$ cat src/rtl/lcd_bus_receiver.sv
// lcd_bus_receiver
// Listens on an HD44780-style LCD bus and keeps a 2 x 16 character shadow of
// what the controller would display.
//
// Ports
//   CLK, RST_N        single clock, asynchronous active-low reset
//   LCD_RS            register select (0 = command, 1 = data)
//   LCD_RW            read/write (1 = read; read strobes are ignored)
//   LCD_E             enable strobe (falling edge latches the bus)
//   SF_D[11:8]        4-bit data bus
//   rd_addr[4:0]      buffer read index (0-15 line 1, 16-31 line 2)
//   rd_char[7:0]      character at rd_addr, one cycle later
//   cur_addr[6:0]     current DDRAM address
//   byte_valid        one-cycle pulse when a byte completes
//   byte_out[7:0]     the completed byte
//   byte_rs           RS value of the completed byte
//   mode_4bit         high once 4-bit mode has been entered
//   busy              high while a clear is sweeping the buffer
//   err               sticky; set when a strobe arrives during a clear
module lcd_bus_receiver (
    input  logic        CLK,
    input  logic        RST_N,
    input  logic        LCD_RS,
    input  logic        LCD_RW,
    input  logic        LCD_E,
    input  logic [11:8] SF_D,
    input  logic [4:0]  rd_addr,
    output logic [7:0]  rd_char,
    output logic [6:0]  cur_addr,
    output logic        byte_valid,
    output logic [7:0]  byte_out,
    output logic        byte_rs,
    output logic        mode_4bit,
    output logic        busy,
    output logic        err
);

    typedef enum logic [1:0] {
        S_INIT8 = 2'd0,
        S_HI    = 2'd1,
        S_LO    = 2'd2,
        S_CLR   = 2'd3
    } state_t;

    // Bus bundle layout inside the synchronizer: {E, RS, RW, D[3:0]}
    logic [6:0] sync1_r;
    logic [6:0] sync2_r;
    logic       e_prev_r;

    state_t     state_r;
    state_t     state_nxt_s;
    logic [3:0] hi_r;
    logic [3:0] hi_nxt_s;
    logic [6:0] cur_r;
    logic [6:0] cur_nxt_s;
    logic       bv_r;
    logic       bv_nxt_s;
    logic [7:0] bo_r;
    logic [7:0] bo_nxt_s;
    logic       brs_r;
    logic       brs_nxt_s;
    logic       mode_r;
    logic       mode_nxt_s;
    logic       busy_r;
    logic       busy_nxt_s;
    logic       err_r;
    logic       err_nxt_s;
    logic [4:0] clr_cnt_r;
    logic [4:0] clr_cnt_nxt_s;

    logic       wr_en_s;
    logic [4:0] wr_idx_s;
    logic [7:0] wr_data_s;

    logic [7:0] buf_r [32];
    logic [7:0] rd_char_r;

    logic       strobe_s;
    logic       rs_s;
    logic       rw_s;
    logic [3:0] d_s;
    logic [7:0] byte_s;

    // DDRAM addresses that have a visible cell in the 16-column window
    function automatic logic addr_visible(input logic [6:0] a);
        return (a[6:4] == 3'b000) || (a[6:4] == 3'b100);
    endfunction

    // Line 2 (0x40-0x4F) lands at indices 16-31
    function automatic logic [4:0] addr_map(input logic [6:0] a);
        return {a[6], a[3:0]};
    endfunction

    // Each line is 40 cells long (0x00-0x27, 0x40-0x67); the end of one
    // line continues at the start of the other
    function automatic logic [6:0] addr_next(input logic [6:0] a);
        logic [6:0] n;
        if (a == 7'h27) begin
            n = 7'h40;
        end else if (a == 7'h67) begin
            n = 7'h00;
        end else begin
            n = a + 7'd1;
        end
        return n;
    endfunction

    // A strobe is the cycle in which synchronized E is seen having fallen
    assign strobe_s = e_prev_r & ~sync2_r[6];
    assign rs_s     = sync2_r[5];
    assign rw_s     = sync2_r[4];
    assign d_s      = sync2_r[3:0];
    assign byte_s   = {hi_r, d_s};

    // Two-flop synchronizer for the whole bus plus the edge-detect delay
    always_ff @(posedge CLK or negedge RST_N) begin
        if (!RST_N) begin
            sync1_r  <= 7'd0;
            sync2_r  <= 7'd0;
            e_prev_r <= 1'b0;
        end else begin
            sync1_r  <= {LCD_E, LCD_RS, LCD_RW, SF_D};
            sync2_r  <= sync1_r;
            e_prev_r <= sync2_r[6];
        end
    end

    // FSM state register
    always_ff @(posedge CLK or negedge RST_N) begin
        if (!RST_N) begin
            state_r <= S_INIT8;
        end else begin
            state_r <= state_nxt_s;
        end
    end

    // Next-state logic, byte assembly, command decode and buffer write port
    always_comb begin
        state_nxt_s   = state_r;
        hi_nxt_s      = hi_r;
        cur_nxt_s     = cur_r;
        bv_nxt_s      = 1'b0;
        bo_nxt_s      = bo_r;
        brs_nxt_s     = brs_r;
        mode_nxt_s    = mode_r;
        busy_nxt_s    = busy_r;
        err_nxt_s     = err_r;
        clr_cnt_nxt_s = clr_cnt_r;
        wr_en_s       = 1'b0;
        wr_idx_s      = 5'd0;
        wr_data_s     = 8'h20;
        case (state_r)
            S_INIT8: begin
                // 8-bit-mode function-set writes: reported, never executed
                if (strobe_s && !rw_s && !rs_s) begin
                    bv_nxt_s  = 1'b1;
                    bo_nxt_s  = {d_s, 4'h0};
                    brs_nxt_s = 1'b0;
                    if (d_s == 4'h2) begin
                        state_nxt_s = S_HI;
                        mode_nxt_s  = 1'b1;
                    end else begin
                        state_nxt_s = S_INIT8;
                    end
                end else begin
                    state_nxt_s = S_INIT8;
                end
            end
            S_HI: begin
                if (strobe_s && !rw_s) begin
                    hi_nxt_s    = d_s;
                    state_nxt_s = S_LO;
                end else begin
                    state_nxt_s = S_HI;
                end
            end
            S_LO: begin
                if (strobe_s && !rw_s) begin
                    bv_nxt_s    = 1'b1;
                    bo_nxt_s    = byte_s;
                    brs_nxt_s   = rs_s;
                    state_nxt_s = S_HI;
                    if (rs_s) begin
                        if (addr_visible(cur_r)) begin
                            wr_en_s   = 1'b1;
                            wr_idx_s  = addr_map(cur_r);
                            wr_data_s = byte_s;
                        end else begin
                            wr_en_s   = 1'b0;
                        end
                        cur_nxt_s = addr_next(cur_r);
                    end else begin
                        case (byte_s)
                            8'h01: begin
                                cur_nxt_s     = 7'd0;
                                state_nxt_s   = S_CLR;
                                busy_nxt_s    = 1'b1;
                                clr_cnt_nxt_s = 5'd0;
                            end
                            8'h02, 8'h03: begin
                                cur_nxt_s = 7'd0;
                            end
                            default: begin
                                if (byte_s[7]) begin
                                    cur_nxt_s = byte_s[6:0];
                                end else begin
                                    cur_nxt_s = cur_r;
                                end
                            end
                        endcase
                    end
                end else begin
                    state_nxt_s = S_LO;
                end
            end
            S_CLR: begin
                wr_en_s       = 1'b1;
                wr_idx_s      = clr_cnt_r;
                wr_data_s     = 8'h20;
                clr_cnt_nxt_s = clr_cnt_r + 5'd1;
                if (clr_cnt_r == 5'd31) begin
                    state_nxt_s = S_HI;
                    busy_nxt_s  = 1'b0;
                end else begin
                    state_nxt_s = S_CLR;
                end
                // Writes arriving mid-clear are lost; the nibble phase stays put
                if (strobe_s && !rw_s) begin
                    err_nxt_s = 1'b1;
                end else begin
                    err_nxt_s = err_r;
                end
            end
            default: begin
                state_nxt_s = S_INIT8;
            end
        endcase
    end

    // Control and output registers
    always_ff @(posedge CLK or negedge RST_N) begin
        if (!RST_N) begin
            hi_r      <= 4'h0;
            cur_r     <= 7'd0;
            bv_r      <= 1'b0;
            bo_r      <= 8'h00;
            brs_r     <= 1'b0;
            mode_r    <= 1'b0;
            busy_r    <= 1'b0;
            err_r     <= 1'b0;
            clr_cnt_r <= 5'd0;
        end else begin
            hi_r      <= hi_nxt_s;
            cur_r     <= cur_nxt_s;
            bv_r      <= bv_nxt_s;
            bo_r      <= bo_nxt_s;
            brs_r     <= brs_nxt_s;
            mode_r    <= mode_nxt_s;
            busy_r    <= busy_nxt_s;
            err_r     <= err_nxt_s;
            clr_cnt_r <= clr_cnt_nxt_s;
        end
    end

    // Character buffer; a same-cycle read of the written entry sees the old value
    always_ff @(posedge CLK or negedge RST_N) begin
        if (!RST_N) begin
            for (int i = 0; i < 32; i++) begin
                buf_r[i] <= 8'h20;
            end
            rd_char_r <= 8'h20;
        end else begin
            if (wr_en_s) begin
                buf_r[wr_idx_s] <= wr_data_s;
            end
            rd_char_r <= buf_r[rd_addr];
        end
    end

    assign rd_char    = rd_char_r;
    assign cur_addr   = cur_r;
    assign byte_valid = bv_r;
    assign byte_out   = bo_r;
    assign byte_rs    = brs_r;
    assign mode_4bit  = mode_r;
    assign busy       = busy_r;
    assign err        = err_r;

endmodule

$ cat config.mk
export PLATFORM = asap7
export DESIGN_NAME = lcd_bus_receiver
export DESIGN_NICKNAME = d
export VERILOG_FILES = /design/src/rtl/lcd_bus_receiver.sv
export SDC_FILE = /design/constraint.sdc
export NUM_CORES = 1
export LEC_CHECK = 0
export BUFFER_PORTS_ARGS = -buffer_cell BUFx2_ASAP7_75t_R
export CAP_MARGIN = 20
export CORE_MARGIN = 1
export CORE_UTILIZATION = 64
export CORNER = WC
export CTS_BUF_LIST = BUFx4_ASAP7_75t_R BUFx8_ASAP7_75t_R
export CTS_CLUSTER_DIAMETER = 50
export DETAILED_ROUTE_END_ITERATION = 10
export PLACE_DENSITY_LB_ADDON = 0.08
export SYNTH_ARGS = -nofsm -noshare
export SYNTH_HDL_FRONTEND = slang
export SYNTH_SLANG_ARGS = --single-unit
$ cat constraint.sdc
# times in ps, capacitances in fF
create_clock -name CLK -period 773 [get_ports CLK]
set_input_delay 0 -clock CLK [delete_from_list [all_inputs] [get_ports CLK]]
set_output_delay 0 -clock CLK [all_outputs]
set_load 1 [all_outputs]
==> results of run 1 <==
cells by family (layout without fill, tap and decap cells):
logic type | Yosys count | in the layout | synth area share [%]
xor+xnor | 1 | 1 | 0.0656
other cells | 1 | 310 | 0.0179
simple gates | 533 | 533 | 19.3
compound gates | 553 | 553 | 24.2
flops | 310 | 310 | 48.0
buf+inv | 342 | 389 | 8.46
layer usage:
layer	part of all wire (%)	vias to the layer above	track usage [%]
M1	-	6314	-
M2	31	10100	36.8
M3	50	1799	29.9
M4	16	174	3.91
M5	3.1	4	3.58
M6	0.051	0	0
M7	0	-	0
worst max path at each step:
stage | cells after the start | from | slack [ps] | endpoint
floorplan | 10 | state_r[0] | 194 | buf_r[16]
global placement | 7 | state_r[0] | 115 | buf_r[73]
detailed placement | 7 | state_r[0] | 105 | buf_r[78]
CTS | 7 | state_r[0] | 99 | buf_r[74]
global route | 6 | state_r[0] | 71 | buf_r[207]
finish | 7 | state_r[0] | 81 | buf_r[73]
critical path, delay by kind of cell (launching register included):
| kind | cells | cell delay (ps) |
|---|---|---|
| flops | 1 | 98 |
| compound gates | 3 | 209 |
| buf+inv | 2 | 144 |
| simple gates | 2 | 189 |
per-stage QoR:
step / instance area, um^2 / worst slack [ps]
2_1_floorplan: 258 / 194
3_3_place_gp: 257 / 115
3_5_place_dp: 257 / 105
4_1_cts: 270 / 99.5
5_1_grt: 270 / 71.1
6_report: 270 / 81.1
registers in the layout (all words and copies together), names as in the netlist:
signal,flops
byte_rs,1
hi_r,4
buf_r,256
busy,1
rd_char,8
e_prev_r,1
cur_addr,7
byte_valid,1
state_r,2
sync2_r,7
mode_4bit,1
sync1_r,7
err,1
clr_cnt_r,5
byte_out,8
Yosys cell counts, drive strengths merged:
| cell type | count | area share, % |
|---|---|---|
| OA211 | 127 | 6.1 |
| AND4 | 3 | 0.13 |
| DFFASRHQN | 310 | 48 |
| AO32 | 6 | 0.29 |
| OA31 | 1 | 0.089 |
| OR4 | 4 | 0.17 |
| AND5 | 2 | 0.095 |
| OR5 | 3 | 0.14 |
| INV | 186 | 3.3 |
| AO22 | 4 | 0.21 |
| AO31 | 1 | 0.095 |
| NOR2 | 55 | 2.1 |
| OA33 | 4 | 0.24 |
| XOR2 | 1 | 0.066 |
| AO33 | 2 | 0.12 |
| TIEHI | 1 | 0.018 |
| AOI21 | 90 | 4.3 |
| OAI21 | 59 | 2.8 |
| OR3 | 184 | 6.6 |
| OR2 | 6 | 0.21 |
| OAI22 | 1 | 0.060 |
| AND3 | 131 | 4.7 |
| BUF | 156 | 5.1 |
| AO21 | 145 | 5.2 |
| OA21 | 113 | 4.7 |
| AND2 | 16 | 0.57 |
| NAND2 | 129 | 4.6 |
where the power goes:
group	leakage [uW]	switching (uW)	internal [uW]
clock network	0.177	130	183
registers	0.593	29.6	286
logic	2.08	127	83.2
total	2.85	286	552
final cells by class:
type                    instances  area share (%)
inverters                     186            3.03
repair buffers                138            4.03
flip-flops and latches        310            43.4
clock buffers                  62            3.53
well taps                     144            1.55
clock inverters                 3          0.0701
multi-input cells            1087            39.3
tie cells                     310            5.01
==> impl_metrics.csv, run 1 <==
group,metric,value,unit
power,powerDensity,3110,nW/um^2
die,io_pins,42,
timing,worst_slew_pin_slew,278,ps
clock_network,cts_tree,"done",
global_route,grt_first_pass_wirelength,8680,um
route,wirelength,5830,um
global_route,grtUsageTotal,15.0,%
route,first_pass_iters,6,
clock_network,clock_latency,147,ps
power,p_leak,2.85,uW
critical_path,cpPeakStageDelay,131,ps
placed_design,dp_hpwl,3700,um
synth,seq_area_frac_synth,48.0,%
clock_network,clk_pin_slew,23,ps
power,power,841,uW
critical_path,cp-start-kind,"flop",
job,maxCapViolCount,0,
clock_network,cts_root_buffer,"BUFx4",
critical_path,rr_endpoint,"buf_r[73]",
route,drtIter0Drc,660,
critical_path,worstSetupEndpointType,"flop",
synth,synth_warnings,1,
critical_path,required,880,ps
route,wl_m2,1800,um
finish,fin_util,71.4,%
die,die_w,21.6,um
placed_design,port_buffers,41,
finish,layout_common_cells,"DFFASRHQNx1 (310), TIEHIx1 (310), OR3x1 (184), INVx1 (182), AO21x1 (144)",
min_path,hold_class,"in2reg",
timing,skew,9.39,ps
power,peakVddDrop,1.20,mV
synth,avgSynthCellArea,0.141,um^2
timing,slew_viol_final,0,
global_route,grt_pass1_vias,15300,
placed_design,routabilityCongestion,0.613,
route,wl_m3,2900,um
route,ant_nets,0,
timing,fin_tns_setup,0,ps
critical_path,rr_worst_depth,7,
finish,final-instance-count-excl-fill,2240,
critical_path,r2r-start,"state_r[0]",
timing,setup_violations,0,
synth,synth-seq-cells,310,
placed_design,place_inst,2120,
clock_network,htreeDepth,2,
die,start_util,64.6,%
clock_network,post-cts-setup-buffer-count,0,
status,status,"completed",
critical_path,arrival,799,ps
clock_network,cts_inserted_buffers,39,
die,rows,72,
clock_network,ctsLongestPathBuffers,3,
clock_network,cts.sinks,310,
min_path,min_from,"rd_addr[3]",
timing,period_needed,692,ps
finish,regArea,118,um^2
timing,whs,8.73,ps
global_route,grt_max_degree,75,
route,post_drt_wl_per_cell,2.60,um
die,die_y,21.6,um
critical_path,cp_cell_sequence,"BUFx2 > AND5x1 > AO33x2 > OA21x2 > BUFx3 > NAND2x1 > AOI21x1",
finish,area_growth,10.6,%
finish,fillers,1887,
finish,drive_gt1_share,23.0,%
synth,syn_inst,1740,
route,dr_wl_m4,947,um
finish,fin_nets,2086,
min_path,holdPathStages,5,
route,num_vias,18400,
timing,max_slew_margin,13.1,%
global_route,gr-total-overflow,0,
route,routed_via_density,8.20,
timing,timing.fmax,1450,MHz
critical_path,cp_slowest_cell,"AND5x1",
critical_path,crit_type,"reg2reg",
finish,diodes,0,
die,core_area,379,um^2
clock_network,cts_hold_buf,55,
finish,multi_input_area,106,um^2
critical_path,critPathMaxFanout,19,
route,drc,0,
critical_path,reg2reg_slack,81,ps
die,dieArea,464,um^2
min_path,hold_end,"rd_char[5]",
synth,netlist_area,245,um^2
timing,grt_setup_unrepaired,"false",
timing,final-hold-violation-count,0,
synth,yosysUniqueCellTypes,34,
timing,fin_crit_sh,89.5,%
No activity file was read; power rests on OpenSTA's default activity.
==> inputs of run 2 (changes only) <==
--- a/config.mk
+++ b/config.mk
@@ -14,6 +14,7 @@
 export CTS_CLUSTER_DIAMETER = 50
 export DETAILED_ROUTE_END_ITERATION = 10
 export PLACE_DENSITY_LB_ADDON = 0.08
+export RECOVER_POWER = 50
 export SYNTH_ARGS = -nofsm -noshare
 export SYNTH_HDL_FRONTEND = slang
 export SYNTH_SLANG_ARGS = --single-unit
==> run 2 against run 1 <==
Critical path depth unchanged. The run now ends with slew limit unresolved. Sequential share of layout area increased by 0.059 points. Count of clock-buffer cells in the layout unchanged. First-iteration DRC count unchanged. Final cell count unchanged. Non-clock buffer count unchanged. Fmax unchanged. Sequential power about the same. Clock power about the same. Clock skew unchanged. Sequential cell count unchanged.
==> impl_metrics.csv, run 2 (synthesis results as in run 1) <==
group,metric,value,unit
status,status,"finished with violations",
status,violations,"slew limit",
placed_design,post-place-ws,105,ps
critical_path,arrival,799,ps
die,die_w,21.6,um
route,first_pass_iters,6,
route,post_drt_wl_per_cell,2.60,um
power,p_leak,2.84,uW
critical_path,cp_cell_sequence,"BUFx2 > AND5x1 > AO33x2 > OA21x2 > BUFx3 > NAND2x1 > AOI21x1",
clock_network,clk_pin_slew,23,ps
finish,regMostFlops,"buf_r",
placed_design,routabilityCongestion,0.613,
power,p_sw,286,uW
timing,timing.fmax,1450,MHz
power,combinationalPowerShare,25.2,%
power,peakVddDrop,1.20,mV
finish,fin_nets,2086,
timing,slew_viol_final,271,
clock_network,htreeDepth,2,
timing,max_slew_margin,-78.2,%
timing,fin_tns_setup,0,ps
critical_path,worstSetupEndpointType,"flop",
route,wirelength,5830,um
critical_path,crit_type,"reg2reg",
finish,drive_gt1_share,23.0,%
timing,setup_violations,0,
die,io_pins,42,
global_route,grtUsageTotal,15.0,%
die,die_y,21.6,um
route,num_vias,18400,
die,rows,72,
global_route,grt_max_degree,75,
route,routed_via_density,8.20,
global_route,grt_first_pass_wirelength,8680,um
timing,grt_setup_unrepaired,"false",
job,maxCapViolCount,0,
critical_path,cp-start-kind,"flop",
timing,skew,9.39,ps
placed_design,placed_area,257,um^2
critical_path,critPathMaxFanout,19,
finish,largest_reg_flops,256,
finish,diodes,0,
global_route,grt_pass1_vias,15300,
clock_network,cts.sinks,310,
clock_network,cts_tree,"done",
die,start_util,64.6,%
power,power_switching_share,34.1,%
finish,area_growth,10.4,%
power,internal_power,551,uW
timing,worst_slew_pin_slew,570,ps
critical_path,required,880,ps
power,powerDensity,3110,nW/um^2
timing,fin_ws,81.1,ps
route,drtIter0Drc,660,
timing,final-hold-violation-count,0,
finish,stdcell_area,270,um^2
clock_network,ctsLongestPathBuffers,3,
critical_path,cp_slowest_cell,"AND5x1",
critical_path,cpPeakStageDelay,131,ps
power,clkPwrFrac,37.2,%
die,core_area,379,um^2
power,power.share.sequential,37.6,%
route,ant_nets,0,
min_path,hold_class,"in2reg",
global_route,gr-total-overflow,0,
timing,period_needed,692,ps
placed_design,dp_hpwl,3700,um
placed_design,port_buffers,41,
route,drc,0,
finish,layout_common_cells,"DFFASRHQNx1 (310), TIEHIx1 (310), OR3x1 (184), INVx1 (183), AO21x1 (144)",
die,dieArea,464,um^2
clock_network,cts_root_buffer,"BUFx4",
clock_network,clock_latency,147,ps
timing,fin_crit_sh,89.5,%
clock_network,cts_inserted_buffers,39,
## run 2: cell types whose count changed in the layout (fill, tap and decap cells not counted)
cell | previous run | this run
BUFx2 | 121 | 126
BUFx5 | 3 | 1
BUFx8 | 47 | 45
BUFx3 | 7 | 6
BUFx4 | 18 | 19
BUFx6f | 4 | 3
INVx1 | 182 | 183
INVx2 | 5 | 4
## run 2: final cells by class
cell class / instances / area, um^2
tie cells: 310 / 13.6
flip-flops and latches: 310 / 118
multi-input cells: 1087 / 106
inverters: 186 / 8.19
well taps: 144 / 4.20
fillers: 1893 / 109
clock buffers: 62 / 9.54
clock inverters: 3 / 0.190
repair buffers: 138 / 10.5
## run 2: worst paths after layout
path,start,end,slack (ps),depth (start not counted)
worst max-delay path,state_r[0],buf_r[73],81,7
worst min-delay path,rd_addr[3],rd_char[5],9,5
worst max register to register,state_r[0],buf_r[73],81,7
worst min register to register,sync1_r[2],sync2_r[2],66,1
max in group asynchronous,RST_N,buf_r[213],390,6
min in group asynchronous,RST_N,buf_r[59],72,6
## run 2: layer usage
layer	GRT usage, %	up-vias	routed length, um
M7	0	-	0
M6	0	0	3
M5	3.58	4	182
M4	3.91	174	948
M3	29.9	1804	2890
M2	36.8	10100	1800
M1	-	6314	-
## run 2: power groups by stage
stage | combinational, uW | sequential [uW] | clock [uW]
floorplan | 172 | 315 | 0
global placement | 201 | 320 | 0
detailed placement | 203 | 321 | 0
CTS | 208 | 315 | 312
global route | 220 | 318 | 325
finish | 211 | 316 | 313
## run 2: what timing repair did
item,CTS,global route
endpoints found under the hold margin,124,0
hold buffers,55,0
setup buffers,0,0
## run 2: worst max-delay path: cells and delay by family (launching register included)
| kind | cells | cell delay, ps |
|---|---|---|
| buffers and inverters | 2 | 144 |
| flip-flops | 1 | 98 |
| AO/OA/AOI/OAI | 3 | 209 |
| AND/OR/NAND/NOR | 2 | 189 |
## run 2: metrics by stage
step	utilization (%)	std cells	hold WS [ps]	total power, uW
global route	71.3	2240	3.21	863
global placement	67.7	2120	6.80	521
CTS	71.4	2240	3.23	835
floorplan	-	2049	-42.8	486
finish	71.3	2240	8.72	840
detailed placement	67.7	2120	6.92	524
==> inputs of run 3 (changes only) <==
--- a/config.mk
+++ b/config.mk
@@ -5,14 +5,14 @@
 export SDC_FILE = /design/constraint.sdc
 export NUM_CORES = 1
 export LEC_CHECK = 0
-export BUFFER_PORTS_ARGS = -buffer_cell BUFx2_ASAP7_75t_R
 export CAP_MARGIN = 20
 export CORE_MARGIN = 1
-export CORE_UTILIZATION = 64
+export CORE_UTILIZATION = 65
 export CORNER = WC
 export CTS_BUF_LIST = BUFx4_ASAP7_75t_R BUFx8_ASAP7_75t_R
 export CTS_CLUSTER_DIAMETER = 50
 export DETAILED_ROUTE_END_ITERATION = 10
+export DONT_BUFFER_PORTS = 1
 export PLACE_DENSITY_LB_ADDON = 0.08
 export RECOVER_POWER = 50
 export SYNTH_ARGS = -nofsm -noshare
==> run 3 against run 2 <==
The flow still finishes with violations (slew limit). Critical path depth is the same. Clock power is essentially flat. Sequential share of layout area grew 0.25 points. Register-to-register slack lost 7 ps. Core utilization grew 1.2 points. Global-route usage grew 0.75 points. Final cell count shrank 1.0%. Design area shrank 0.57%. Worst hold slack gained 5.1 ps. Worst setup slack lost 6.9 ps. Clock skew grew 3.9 ps. Total power shrank 1.8%.
==> impl_metrics.csv, run 3 (synthesis results as in run 1) <==
group,metric,value,unit
route,post_drt_wl_per_cell,2.72,um
timing,skew,13.3,ps
timing,fin_crit_sh,90.4,%
critical_path,crit_type,"reg2reg",
die,dieArea,458,um^2
route,wl_m3,3010,um
timing,timing.fmax,1430,MHz
route,num_vias,18600,
timing,period_needed,699,ps
route,first_pass_iters,6,
clock_network,post-cts-setup-buffer-count,0,
critical_path,critPathMaxFanout,20,
clock_network,ctsLongestPathBuffers,3,
placed_design,placed_area,253,um^2
die,die_y,21.4,um
timing,fin_tns_setup,0,ps
route,wirelength,6030,um
timing,max_slew_margin,-98.0,%
route,ant_nets,0,
clock_network,cts_tree,"done",
clock_network,clk_pin_slew,23,ps
die,die_w,21.4,um
status,status,"finished with violations",
power,powerDensity,3070,nW/um^2
power,p_sw,281,uW
power,clkPwrFrac,37.6,%
finish,regMostFlops,"buf_r",
status,violations,"slew limit",
finish,fin_nets,2064,
global_route,grt_pass1_vias,15600,
power,power.share.sequential,38.3,%
critical_path,r2r-start,"cur_addr[4]",
power,internal_power,541,uW
placed_design,dp_hpwl,3600,um
die,rows,71,
placed_design,routabilityCongestion,0.576,
finish,drive_gt1_share,22.2,%
finish,largest_reg_flops,256,
timing,worst_slew_pin_slew,634,ps
die,io_pins,42,
clock_network,cts_inserted_buffers,39,
global_route,gr-total-overflow,0,
route,routed_via_density,8.37,
placed_design,port_buffers,0,
timing,setup_violations,0,
power,peakVddDrop,1.56,mV
critical_path,cp-start-kind,"flop",
route,drc,0,
die,core_area,371,um^2
finish,final-instance-count-excl-fill,2217,
critical_path,arrival,814,ps
timing,final-hold-violation-count,0,
clock_network,clock_latency,151,ps
min_path,hold_class,"in2reg",
route,drtIter0Drc,665,
clock_network,cts.sinks,310,
finish,diodes,0,
critical_path,crit_start,"cur_addr[4]",
power,p_leak,2.81,uW
clock_network,htreeDepth,2,
finish,area_growth,9.79,%
route,dr_wl_m4,1080,um
die,start_util,66.0,%
power,power_switching_share,34.1,%
global_route,grt_first_pass_wirelength,9010,um
critical_path,required,888,ps
finish,layout_common_cells,"DFFASRHQNx1 (310), TIEHIx1 (310), OR3x1 (184), INVx1 (183), AO21x1 (144)",
route,wl_m2,1760,um
critical_path,worstSetupEndpointType,"flop",
global_route,grt_max_degree,257,
min_path,min_from,"SF_D[9]",
global_route,grtUsageTotal,15.8,%
clock_network,cts_root_buffer,"BUFx4",
timing,slew_viol_final,291,
finish,stdcell_area,269,um^2
job,maxCapViolCount,0,
power,combinationalPowerShare,24.1,%
timing,grt_setup_unrepaired,"false",
placed_design,place_inst,2070,
[run 3: timing repair]
action                                 CTS  global route
endpoints found under the hold margin  317            14
hold buffers                            79             2
setup endpoints to repair                0             0
[run 3: metrics by stage]
| stage | power (uW) | setup WS [ps] | hold WS (ps) | utilization [%] |
|---|---|---|---|---|
| after CTS | 816 | 96.4 | 0.129 | 72.5 |
| after detailed placement | 505 | 106 | -18.8 | 68.3 |
| after global routing | 846 | 54.8 | 0.820 | 72.5 |
| final | 825 | 74.2 | 13.8 | 72.5 |
| after floorplan | 486 | 194 | -42.8 | - |
| after global placement | 502 | 117 | -18.8 | 68.3 |
[run 3: metal layers]
| metal | global-route usage [%] | part of all wire [%] | vias up |
|---|---|---|---|
| M7 | 0 | 0.033 | - |
| M1 | - | - | 6271 |
| M5 | 3.47 | 3.0 | 6 |
| M3 | 32.0 | 50 | 1958 |
| M4 | 4.64 | 18 | 162 |
| M2 | 37.5 | 29 | 10200 |
| M6 | 0 | 0 | 2 |
[run 3: path summary, 6_finish.rpt]
check | endpoint | cells past startpoint | slack [ps]
min | sync1_r[1] | 7 | 14
max reg2reg | buf_r[245] | 7 | 74
max in group asynchronous | buf_r[189] | 8 | 219
max | buf_r[245] | 7 | 74
min reg2reg | sync2_r[4] | 1 | 63
min in group asynchronous | buf_r[232] | 6 | 98
[run 3: area by class of cell]
class	count	area, um^2
Timing Repair Buffer	116	9.21
Tie cell	310	13.6
Multi-Input combinational cell	1087	106
Clock buffer	60	9.19
Sequential cell	310	118
Inverter	186	8.19
Fill cell	1856	102
Clock inverter	6	0.394
Tap cell	142	4.14
[run 3: power by group through the flow]
| stage | Clock, uW | Sequential [uW] | Combinational, uW |
|---|---|---|---|
| final | 310 | 316 | 199 |
| after global routing | 322 | 318 | 206 |
| after CTS | 308 | 315 | 193 |
| after detailed placement | 0 | 321 | 185 |
| after global placement | 0 | 320 | 183 |
| after floorplan | 0 | 315 | 172 |
[run 3: worst max-delay path: stages, from the launching register on]
cell         delay [ps]
DFFASRHQNx1         119
INVx1                48
OR3x1                85
OA33x2               94
AND3x1              143
BUFx3                89
AO21x1               39
OA21x2               32
